File: src/rtl/rgb_pwm_pkg.sv
// Shared definitions for the RGB PWM LED driver: widths and blink FSM states.
package rgb_pwm_pkg;

  localparam int PWM_BITS = 8;
  localparam int LED_BITS = 6;

  typedef enum logic [1:0] {
    SOLID     = 2'd0,
    BLINK_ON  = 2'd1,
    BLINK_OFF = 2'd2
  } blink_state_t;

endpackage

File: src/rtl/rgb_pwm_timebase.sv
// PWM timebase: clock prescaler, 8-bit PWM counter and period boundary detect.
module rgb_pwm_timebase
  import rgb_pwm_pkg::*;
#(
  parameter int CLK_DIV = 4
) (
  input  logic                clk,
  input  logic                rst_n,
  output logic                tick,
  output logic [PWM_BITS-1:0] cnt,
  output logic                boundary
);

  localparam int PRE_W = (CLK_DIV > 1) ? $clog2(CLK_DIV) : 1;
  localparam logic [PRE_W-1:0] PRE_MAX = PRE_W'(CLK_DIV - 1);

  logic [PRE_W-1:0] pre;

  assign tick     = (pre == PRE_MAX);
  assign boundary = tick && (cnt == '1);

  always_ff @(posedge clk or negedge rst_n) begin
    if (!rst_n) begin
      pre <= '0;
      cnt <= '0;
    end else begin
      pre <= tick ? '0 : pre + 1'b1;
      if (tick) cnt <= cnt + 1'b1;
    end
  end

endmodule

File: src/rtl/rgb_pwm_driver.sv
// Two-LED RGB PWM driver with period-aligned duty/colour updates and blink FSM.
module rgb_pwm_driver
  import rgb_pwm_pkg::*;
#(
  parameter int CLK_DIV       = 4,
  parameter int BLINK_PERIODS = 8
) (
  input  logic                clk,
  input  logic                rst_n,
  input  logic [LED_BITS-1:0] color_in,
  input  logic [PWM_BITS-1:0] duty_in,
  input  logic                duty_load,
  input  logic                blink_en,
  output logic [LED_BITS-1:0] led_out,
  output logic                period_start
);

  localparam logic [9:0] PHASE_LAST = 10'(BLINK_PERIODS - 1);

  logic                tick;
  logic                boundary;
  logic [PWM_BITS-1:0] cnt;
  logic [PWM_BITS-1:0] duty_pend;
  logic [PWM_BITS-1:0] duty_act;
  logic [LED_BITS-1:0] color_q;
  logic [9:0]          phase;
  blink_state_t        state;
  logic                lit;

  rgb_pwm_timebase #(
    .CLK_DIV(CLK_DIV)
  ) u_timebase (
    .clk     (clk),
    .rst_n   (rst_n),
    .tick    (tick),
    .cnt     (cnt),
    .boundary(boundary)
  );

  assign lit = (cnt < duty_act) && (state != BLINK_OFF);

  // A load coinciding with the boundary must land in this period, so it bypasses duty_pend.
  always_ff @(posedge clk or negedge rst_n) begin
    if (!rst_n) begin
      duty_pend    <= '0;
      duty_act     <= '0;
      color_q      <= '0;
      period_start <= 1'b0;
      led_out      <= '0;
    end else begin
      if (duty_load) duty_pend <= duty_in;
      if (boundary) begin
        duty_act <= duty_load ? duty_in : duty_pend;
        color_q  <= color_in;
      end
      period_start <= boundary;
      led_out      <= lit ? color_q : '0;
    end
  end

  always_ff @(posedge clk or negedge rst_n) begin
    if (!rst_n) begin
      state <= SOLID;
      phase <= '0;
    end else if (boundary) begin
      case (state)
        SOLID: begin
          if (blink_en) begin
            state <= BLINK_ON;
            phase <= '0;
          end
        end
        BLINK_ON, BLINK_OFF: begin
          if (!blink_en) begin
            state <= SOLID;
            phase <= '0;
          end else if (phase == PHASE_LAST) begin
            state <= (state == BLINK_ON) ? BLINK_OFF : BLINK_ON;
            phase <= '0;
          end else begin
            phase <= phase + 1'b1;
          end
        end
        default: begin
          state <= SOLID;
          phase <= '0;
        end
      endcase
    end
  end

  a_boundary_on_tick : assert property (@(posedge clk) disable iff (!rst_n) boundary |-> tick);

endmodule

File: config.mk
export PLATFORM = ihp-sg13g2
export DESIGN_NAME = rgb_pwm_driver
export DESIGN_NICKNAME = d
export VERILOG_FILES = /design/src/rtl/rgb_pwm_pkg.sv /design/src/rtl/rgb_pwm_timebase.sv /design/src/rtl/rgb_pwm_driver.sv
export SDC_FILE = /design/constraint.sdc
export NUM_CORES = 1
export LEC_CHECK = 0
export BUFFER_PORTS_ARGS = -buffer_cell sg13g2_buf_2
export CAP_MARGIN = 20
export CORE_MARGIN = 20
export CORE_UTILIZATION = 60
export DETAILED_ROUTE_END_ITERATION = 8
export PLACE_DENSITY = 0.84
export SYNTH_ARGS = -nofsm -noshare
export SYNTH_HDL_FRONTEND = slang
export SYNTH_HIERARCHICAL = 1
export SYNTH_SLANG_ARGS = --single-unit
File: constraint.sdc
create_clock -name clk -period 3 [get_ports clk]
set_clock_uncertainty 0.15 [all_clocks]
set_input_delay 0.3 -clock clk [delete_from_list [all_inputs] [get_ports clk]]
set_output_delay 0.3 -clock clk [all_outputs]
set_load 0.02 [all_outputs]
==> run metrics, run 1 <==
first-pass GRT wire length=roughly 8.7 mm; Num CTS Buffers=9; RSZ-0062 raised after global routing=no; max-fanout violation count=0; # fillers=around 300; ANT cells=0; max-cap violations=0; P_sw=between 0.15 and 0.2 mW; Root Buffer=buf_4; Synth warnings=4; DRT Wirelength=between 5 and 6 mm; die area=approximately 15,000 µm²; CP Data Required Time=roughly 3.0 ns; Net Sw Frac=13.1%; Vias/cell=a little under 6; IO Count=25; Internal=around 1.0 mW; tightest hold margin=between 0.1 and 0.15 ns; Die Y-Extent=123 µm; DRT iter0 DRCs=42; Slew @ Worst Pin=between 0.4 and 0.5 ns; sequential power share=about three quarters; Synth area leaders=dfrbpq_1, mux2_1, xnor2_1; leading cell types in the layout, fill and taps excluded=dfrbpq_1, buf_2, mux2_1; wire length on Metal2=a little over 3 mm; Final Hold Viols=0; CP Cell Sequence=and4_1 > nand4_1 > nor2_1 > inv_1 > a221oi_1 > nand2b_2 > mux2_1; commonest non-fill, non-tap cell in the layout=dfrbpq_1; combinational share of power=between 2 and 3%; Post-Route Utilization=around 69%; post-synthesis sequential area ratio=between 60% and 70%; Slew Viols, Final=0; initial antenna violation count=0; Post-Layout Cell Count=243; postcts setup bufs=0; Worst setup SP type=flop; leakage=about 150 nW; Clock Path Buffers=2; Placeable Area=6520 µm²; syn_nets=around 220; Slowest Stage Delay on Critical Path=between 0.3 and 0.4 ns; worst skew pair latency=around 0.23 ns; clock tree sinks=a little over 50; Post-CTS Resized=0; Detail Route Antenna Nets=0; DRT Pass-1 Iters=4; area delta synth->final=9.43%; period utilisation layout=between 60% and 70%; H-tree Lvls=3; largest net degree at the start of global routing=9; Overall Power=~1.2 mW; peak fanout along the critical path=8; post-synthesis cell count=200; die width=123 µm; cell area power density=267 nW/µm²; GRT Total Usage=5.20%; multi-input logic area=about 1400 µm²; Hold Buf Count CTS=0; DR vias=about 1,400; Yosys cell types=28; Post-Place Cells=about 230; CP Data Arrival Time=about 1.9 ns; Rows=21; Setup TNS=0 ns; wire length on Metal3=about 2.1 mm; clock slew at reported path FFs=0.05 ns; synthesized area=between 4000 and 5000 µm²; Clock power frac=21.2%; Max transition margin=between 80 and 90%; worst hold path class=input pin to async pin; WL/cell=~22 µm; endpoint class of the critical path=flop; count of final setup violators=0; maximum VDD drop=approximately 1.6 mV; DRC violations left=0; FF/Latch Area=2500 µm²; routability congestion estimate=between 0.5 and 0.6; largest area contributor in the netlist=dfrbpq_1; Slowest cell on crit path=a221oi_1; share of layout cells above drive strength 1=roughly 16%; Post-Syn Area per Cell=20.5 µm²; post-synthesis sequential element count=51; critical path type=flop to flop; Tapcell Cnt=0; DR WL Metal4=a little over 80 µm; TritonCTS clock tree=done; post-synth top area share=roughly three fifths; grt ovf=0; crit path time final=1.95 ns; port bufs=24; status=complete, no violations; FMAX=~510 MHz; hpwl dp=around 4.1 mm; starting density of the core=about 63%; nets@finish=about 260; vias in the first global route=between 1,000 and 1,500
## synth_stat cells
| master | number |
|---|---|
| buf_4 | 1 |
| a22oi_1 | 4 |
| nand4_1 | 4 |
| nor3_1 | 3 |
| inv_2 | 1 |
| buf_8 | 1 |
| or3_2 | 1 |
| nor2b_1 | 3 |
| a21oi_1 | 4 |
| xnor2_1 | 14 |
| nor4_1 | 3 |
| nor2_1 | 20 |
| and4_1 | 1 |
| a221oi_1 | 3 |
| dfrbpq_1 | 51 |
| nand2b_1 | 5 |
| nand2b_2 | 2 |
| inv_1 | 15 |
| nand3b_1 | 1 |
| buf_2 | 1 |
| nand3_1 | 3 |
| buf_1 | 2 |
| nand2_1 | 16 |
| o21ai_1 | 9 |
| xor2_1 | 4 |
| and2_1 | 6 |
| nor2_2 | 1 |
| mux2_1 | 21 |
## cell families after synthesis
kind of cell    Yosys count  share of synthesized area (%)
xor+xnor                 18                           6.38
compound gates           20                           5.00
buf+inv                  21                           3.68
flops                    51                           61.0
simple gates             69                           14.7
mux                      21                           9.30
## worst paths after layout
| check | start | endpoint | slack (ns) | cells past startpoint |
|---|---|---|---|---|
| max in group asynchronous | rst_n | duty_act[6] | 1.86 | 4 |
| worst min register to register | color_q[4] | led_out[4] | 0.12 | 2 |
| worst min-delay path | rst_n | phase[3] | 0.10 | 1 |
| min in group clk | color_in[2] | color_q[2] | 0.11 | 2 |
| worst max-delay path | u_timebase/pre[0] | state[0] | 1.05 | 7 |
| worst max register to register | u_timebase/pre[0] | state[0] | 1.05 | 7 |
## sequential cells by signal (all words and copies together), names as in the netlist
signal,flops
phase,10
duty_act,8
duty_pend,8
u_timebase/cnt,8
color_q,6
led_out,6
state,2
u_timebase/pre,2
period_start,1
## power by group through the flow
| stage | sequential (mW) | combinational (mW) | clock, mW |
|---|---|---|---|
| CTS | 0.914 | 0.0302 | 0.259 |
| global route | 0.913 | 0.0325 | 0.287 |
| floorplan | 0.926 | 0.0104 | 0 |
| global placement | 0.926 | 0.0294 | 0 |
| finish | 0.914 | 0.0297 | 0.255 |
| detailed placement | 0.926 | 0.0301 | 0 |
## routing by layer
metal	track usage (%)	up-vias	share of wire [%]
Metal2	13.7	613	58
Metal3	7.85	19	41
Metal4	0	0	1.6
Metal1	-	792	-
Metal5	0	-	0
## per-stage QoR
stage                     cell area (µm²)  worst slack (ns)
final                                4480              1.05
after global routing                 4480             0.871
after CTS                            4480              1.03
after detailed placement             4330              1.07
after global placement               4330              1.13
after floorplan                      4100              1.38
## cell type report
| class | instances | area share (%) |
|---|---|---|
| clock inverters | 5 | 0.607 |
| repair buffers | 34 | 6.48 |
| inverters | 16 | 1.98 |
| multi-input cells | 128 | 32.3 |
| flip-flops and latches | 51 | 55.7 |
| clock buffers | 9 | 2.91 |
## critical path: cells and delay by family, from the launching register on
| family | cells | cell delay, ns |
|---|---|---|
| AO/OA/AOI/OAI | 1 | 0.32 |
| buffers and inverters | 1 | 0.13 |
| flip-flops | 1 | 0.21 |
| multiplexers | 1 | 0.16 |
| AND/OR/NAND/NOR | 4 | 0.86 |
Note: power is estimated with default switching activity, not from simulation.
==> run 2, diff against run 1 <==
--- a/config.mk
+++ b/config.mk
@@ -5,12 +5,13 @@
 export SDC_FILE = /design/constraint.sdc
 export NUM_CORES = 1
 export LEC_CHECK = 0
+export ABC_AREA = 1
 export BUFFER_PORTS_ARGS = -buffer_cell sg13g2_buf_2
 export CAP_MARGIN = 20
 export CORE_MARGIN = 20
-export CORE_UTILIZATION = 60
+export CORE_UTILIZATION = 57
 export DETAILED_ROUTE_END_ITERATION = 8
-export PLACE_DENSITY = 0.84
+export PLACE_DENSITY = 0.81
 export SYNTH_ARGS = -nofsm -noshare
 export SYNTH_HDL_FRONTEND = slang
 export SYNTH_HIERARCHICAL = 1
==> constraint.sdc (replaced) <==
create_clock -name clk -period 1.85 [get_ports clk]
set_clock_uncertainty 0.15 [all_clocks]
set_input_delay 0.185 -clock clk [delete_from_list [all_inputs] [get_ports clk]]
set_output_delay 0.185 -clock clk [all_outputs]
set_load 0.02 [all_outputs]
==> run 2 against run 1 <==
Combinational power increased to 2.6 times the previous value. Critical endpoint is now duty_act[6]. Sequential share of layout area decreased by 1.6 points. Cell area increased by 3.0%. Highest routed layer unchanged. Cell count increased by 14%. Wire length increased by 7.7%.
==> run metrics, run 2 <==
cell area power density=422 nW/µm² (was 267 nW/µm²); CP startpoint=u_timebase/cnt[1] (was u_timebase/pre[0]); Largest Register=phase (unchanged); port bufs=24 (unchanged); flop2flop setup slack=0.17 ns (was 1.05 ns); routability congestion estimate=0.478 (was 0.506); DR vias=1,533 (was 1,424); max reg flops=10 (unchanged); post-synthesis cell count=220 (was 200); Synth Flop Type=dfrbpq_1 (unchanged); DRC violations left=0 (unchanged); Post-Place Cells=251 (was 229); Overall Power=1.95 mW (was 1.20 mW); max-cap violations=0 (unchanged); min-delay src=duty_in[5]; sequential power share=74.7% (was 76.3%); Post-synth top cells=dfrbpq_1, nand2_1, inv_1 (was dfrbpq_1, mux2_1, nor2_1); worst skew pair latency=0.23 ns (about the same); IO Count=25 (unchanged); Max transition margin=91.7% (was 82.2%); Yosys cell types=26 (was 28); Post-Layout Cell Count=276 (was 243); dpl ws=0.130 ns (was 1.07 ns); Reg2Reg Depth=9 (was 7); FF/Latch Area=2500 µm² (unchanged); wire length on Metal2=3.31 mm (was 3.06 mm); most frequent cell after synthesis=dfrbpq_1 (unchanged); Slew @ Worst Pin=0.207 ns (was 0.447 ns); DR WL Metal4=45 µm (was 82 µm); P_sw=0.272 mW (was 0.157 mW); worst setup margin=0.172 ns (was 1.05 ns); starting density of the core=60.6% (was 62.9%); ANT cells=0 (unchanged); TritonCTS clock tree=done (unchanged); vias in the first global route=1,566 (was 1,470); DRT Pass-1 Iters=4 (unchanged); wire length on Metal3=2.33 mm (was 2.14 mm); tightest hold margin=0.0135 ns (was 0.105 ns); Finished Cell Area=4620 µm² (was 4480 µm²); Internal=1.67 mW (was 1.04 mW); endpoint class of the critical path=flop (unchanged); initial antenna violation count=0 (unchanged); grt ovf=0 (unchanged); Synth warnings=4 (unchanged); GRT Total Usage=5.42% (was 5.20%); Root Buffer=buf_4 (unchanged); Slew Viols, Final=0 (unchanged); DP Area=4290 µm² (was 4330 µm²); Detail Route Antenna Nets=0 (unchanged); clock slew at reported path FFs=0.05 ns (about the same); Vias/cell=5.55 (was 5.86); post-synthesis sequential area ratio=61.9% (was 61.0%); post-synth top area share=61.9% (was 61.0%); critical path type=flop to flop (unchanged); max-fanout violation count=0 (unchanged); Placeable Area=6670 µm² (was 6520 µm²); Post-Route Utilization=69.2% (was 68.8%); worst hold path class=input pin to flop (was input pin to async pin); CP Data Required Time=1.81 ns (was 2.97 ns); die area=15,400 µm² (was 15,000 µm²); Setup TNS=0 ns (unchanged); Num CTS Buffers=9 (unchanged); CP Data Arrival Time=1.63 ns (was 1.91 ns); multi-input logic area=1330 µm² (was 1450 µm²); synthesized area=4040 µm² (was 4100 µm²); period utilisation layout=90.7% (was 64.9%); Clock power frac=21.4% (was 21.2%); clock tree sinks=51 (unchanged); area delta synth->final=14.3% (was 9.43%); Final Hold Viols=0 (unchanged); count of final setup violators=0 (unchanged); Clock Path Buffers=2 (unchanged); hpwl dp=4.28 mm (was 4.08 mm); Tapcell Cnt=0 (unchanged); combinational share of power=3.9% (was 2.5%); leakage=161 nW (was 152 nW); nets@finish=291 (was 258); FMAX=596 MHz (was 514 MHz); maximum VDD drop=3.48 mV (was 1.65 mV); syn_nets=238 (was 218); largest area contributor in the netlist=dfrbpq_1 (unchanged); Hold Crit Depth=2; DRT iter0 DRCs=51 (was 42); Synth area leaders=dfrbpq_1, nand2_1, mux2_1 (was dfrbpq_1, mux2_1, xnor2_1); RSZ-0062 raised after global routing=no (unchanged); Rows=21 (unchanged); largest net degree at the start of global routing=9 (unchanged); Worst setup SP type=flop (unchanged); WL/cell=20.6 µm (was 21.7 µm); H-tree Lvls=3 (unchanged); Post-Syn Area per Cell=18.4 µm² (was 20.5 µm²); crit path time final=1.68 ns (was 1.95 ns); DRT Wirelength=5.69 mm (was 5.28 mm); start of the worst register-to-register path=u_timebase/cnt[1] (was u_timebase/pre[0]); share of layout cells above drive strength 1=19.2% (was 15.6%); # fillers=286 (was 298); peak fanout along the critical path=8 (unchanged); first-pass GRT wire length=9.29 mm (was 8.70 mm); Net Sw Frac=14.0% (was 13.1%); post-synthesis sequential element count=51 (unchanged); commonest non-fill, non-tap cell in the layout=dfrbpq_1 (unchanged); leading cell types in the layout, fill and taps excluded=dfrbpq_1, inv_1, nand2_1 (was dfrbpq_1, buf_2, mux2_1); status=complete, no violations (unchanged); die width=124 µm (was 123 µm); Die Y-Extent=124 µm (was 123 µm)
-- run 2: cell types whose count changed in the layout (fill, tap and decap cells not counted), moves of 3 or more --
cell,before,now
a221oi_1,3,0
and2_1,6,1
dlygate4sd3_1,0,9
inv_1,20,31
inv_2,1,4
mux2_1,21,10
nand2_1,16,30
nand2_2,0,5
nand2b_1,5,0
nor2b_2,0,4
nor3_1,3,11
o21ai_1,9,19
xnor2_1,14,3
-- run 2: logic make-up after synthesis --
family | count (synthesis) | synth area share (%)
xor gates and xnor gates | 7 | 2.52
buffers and inverters | 34 | 5.35
AOI/OAI and AO/OA | 26 | 6.15
DFF | 51 | 61.9
and+or+nand+nor | 92 | 19.6
muxes | 10 | 4.49
-- run 2: layer usage --
metal	part of all wire (%)	track usage, %	vias up
Metal5	0	0	-
Metal3	41	8.32	10
Metal4	0.79	0	0
Metal2	58	14.1	666
Metal1	-	-	857
-- run 2: path summary, 6_finish.rpt --
path / end
setup / recovery: duty_act[6]
max in group asynchronous: u_timebase/cnt[5]
hold / removal: duty_pend[5]
min in group asynchronous: duty_pend[0]
setup reg to reg: duty_act[6]
hold reg to reg: led_out[4]
-- run 2: layout make-up --
cell class | instances | share of cell area (%)
repair buffers | 46 | 9.98
clock inverters | 5 | 0.590
inverters | 30 | 3.69
clock buffers | 9 | 2.83
flip-flops and latches | 51 | 54.1
multi-input cells | 135 | 28.8
-- run 2: critical path: stages, from the launching register on --
cell and delay [ns]:
dfrbpq_1 0.24, nand3_1 0.14, nor3_2 0.14, nand4_1 0.17
nor2_2 0.11, buf_1 0.16, buf_2 0.15, buf_1 0.16
nand2_1 0.08, o21ai_1 0.04
-- run 2: repair_timing --
action / in CTS / in global routing
hold buffers: 6 / 3
hold endpoints to repair: 6 / 3
resized for setup: 0 / 2
setup endpoints to repair: 0 / 8
setup buffers: 0 / 2
-- run 2: power groups by stage --
stage	logic [mW]	clock network, mW	registers [mW]
after CTS	0.0732	0.428	1.45
final	0.0759	0.416	1.45
after global routing	0.0832	0.460	1.45
after global placement	0.0646	0	1.47
after floorplan	0.0232	0	1.47
after detailed placement	0.0650	0	1.47
==> run 3, diff against run 2 <==
--- a/config.mk
+++ b/config.mk
@@ -9,9 +9,8 @@
 export BUFFER_PORTS_ARGS = -buffer_cell sg13g2_buf_2
 export CAP_MARGIN = 20
 export CORE_MARGIN = 20
-export CORE_UTILIZATION = 57
+export CORE_UTILIZATION = 40
 export DETAILED_ROUTE_END_ITERATION = 8
-export PLACE_DENSITY = 0.81
 export SYNTH_ARGS = -nofsm -noshare
 export SYNTH_HDL_FRONTEND = slang
 export SYNTH_HIERARCHICAL = 1
==> run 3 against run 2 <==
Non-clock buffer count is 2 lower. Clock power hardly changed. Global-route usage is 1.1 points lower. Die area is 28% higher. Utilization is 21 points lower. Hold slack worse by 0.0013 ns. Combinational power hardly changed. Cell count is 0.72% lower. Count of clock-buffer cells in the layout stayed put. Worst setup slack better by 0.020 ns. First-iteration DRC count is 69% higher. Cell area is 0.63% lower.
==> run metrics, run 3 (synthesized netlist as in run 2, its figures left out) <==
status=complete, no violations (unchanged); routability congestion estimate=0.485 (was 0.478); DP Area=4300 µm² (was 4290 µm²); Worst setup SP type=flop (unchanged); Setup TNS=0 ns (unchanged); peak fanout along the critical path=6 (was 8); leakage=332 nW (was 161 nW); Num CTS Buffers=9 (unchanged); first-pass GRT wire length=9.40 mm (was 9.29 mm); port bufs=24 (unchanged); grt ovf=0 (unchanged); vias in the first global route=1,598 (was 1,566); Clock Path Buffers=2 (unchanged); CP Data Arrival Time=1.61 ns (was 1.63 ns); hpwl dp=4.36 mm (was 4.28 mm); min-delay src=duty_in[3] (was duty_in[5]); nets@finish=289 (was 291); Die Y-Extent=140 µm (was 124 µm); starting density of the core=42.6% (was 60.6%); maximum VDD drop=3.18 mV (was 3.48 mV); max-cap violations=0 (unchanged); DRT Pass-1 Iters=4 (unchanged); Reg2Reg Depth=12 (was 9); count of final setup violators=0 (unchanged); DRC violations left=0 (unchanged); initial antenna violation count=0 (unchanged); largest net degree at the start of global routing=9 (unchanged); IO Count=25 (unchanged); flop2flop setup slack=0.19 ns (was 0.17 ns); postcts setup bufs=0 (unchanged); Placeable Area=9480 µm² (was 6670 µm²); commonest non-fill, non-tap cell in the layout=dfrbpq_1 (unchanged); crit path time final=1.66 ns (was 1.68 ns); clock tree sinks=51 (unchanged); Root Buffer=buf_4 (unchanged); CP Data Required Time=1.80 ns (was 1.81 ns); DRT Wirelength=5.74 mm (was 5.69 mm); hold endpoint=duty_pend[3] (was duty_pend[5]); Final Hold Viols=0 (unchanged); FMAX=603 MHz (was 596 MHz); H-tree Lvls=3 (unchanged); leading cell types in the layout, fill and taps excluded=dfrbpq_1, inv_1, nand2_1 (unchanged); start of the worst register-to-register path=u_timebase/cnt[1] (unchanged); Hold Crit Depth=2 (unchanged); period utilisation layout=89.6% (was 90.7%); Finished Cell Area=4590 µm² (was 4620 µm²); cell area power density=424 nW/µm² (was 422 nW/µm²); tightest hold margin=0.0122 ns (was 0.0135 ns); clock slew at reported path FFs=0.05 ns (about the same); Detail Route Antenna Nets=0 (unchanged); Rows=25 (was 21); Tapcell Cnt=0 (unchanged); WL/cell=21.0 µm (was 20.6 µm); share of layout cells above drive strength 1=18.6% (was 19.2%); TritonCTS clock tree=done (unchanged); critical path type=flop to flop (unchanged); max reg flops=10 (unchanged); Slew @ Worst Pin=0.225 ns (was 0.207 ns); endpoint class of the critical path=flop (unchanged); DRT iter0 DRCs=86 (was 51); Vias/cell=5.53 (was 5.55); Slew Viols, Final=0 (unchanged); ANT cells=0 (unchanged); Max transition margin=91.0% (was 91.7%); worst skew pair latency=0.23 ns (about the same); RSZ-0062 raised after global routing=no (unchanged); Largest Register=phase (unchanged); die area=19,700 µm² (was 15,400 µm²); area delta synth->final=13.6% (was 14.3%); # fillers=538 (was 286); DR vias=1,516 (was 1,533); Post-CTS Resized=0 (unchanged); R2R Path End=state[0] (was duty_act[6]); die width=140 µm (was 124 µm); worst hold path class=input pin to flop (unchanged); Hold Buf Count CTS=7 (was 6); GRT Total Usage=4.29% (was 5.42%); max-fanout violation count=0 (unchanged)
run 3: area by class of cell:
type	instances	area [µm²]	share of cell area [%]
inverters	30	171	3.72
multi-input cells	135	1320	28.9
clock inverters	5	27.2	0.593
clock buffers	9	131	2.85
repair buffers	44	435	9.49
flip-flops and latches	51	2500	54.5
run 3: layer usage:
metal	track usage, %	routed length [µm]
Metal2	10.2	3060
Metal3	7.28	2590
Metal4	0	89
Metal5	0	0
run 3: metrics by stage:
step	utilization, %	setup slack [ns]	total power, mW	std cells
after global placement	45.3	0.251	1.54	252
final	48.4	0.192	1.95	274
after global routing	48.4	0.0359	2.00	274
after CTS	48.2	0.192	1.96	273
after detailed placement	45.3	0.206	1.54	252
after floorplan	-	0.270	1.50	220
run 3: critical path: stages (launching register included):
cell and delay (ns):
dfrbpq_1 0.24, nand3_1 0.14, nor3_2 0.13, nand4_1 0.15, nor2_1 0.12, inv_2 0.05
a21oi_2 0.09, inv_2 0.09, nor2b_2 0.08, nand3_1 0.09, nand2_2 0.07, o21ai_1 0.07
o21ai_1 0.04
run 3: power by group:
| group | total (mW) | internal, mW | switching [mW] |
|---|---|---|---|
| Sequential | 1.45 | 1.45 | 0.00667 |
| Combinational | 0.0756 | 0.0389 | 0.0367 |
| Clock | 0.417 | 0.187 | 0.229 |
run 3: how the worst max path moves through the flow:
stage                     endpoint         startpoint  cells after the start
after global routing      state[0]  u_timebase/cnt[1]                     12
after CTS                 state[0]  u_timebase/cnt[1]                     12
after detailed placement  state[0]  u_timebase/cnt[1]                     12
after floorplan           phase[9]  u_timebase/cnt[1]                     12
after global placement    phase[9]  u_timebase/cnt[1]                     11
final                     state[0]  u_timebase/cnt[1]                     12
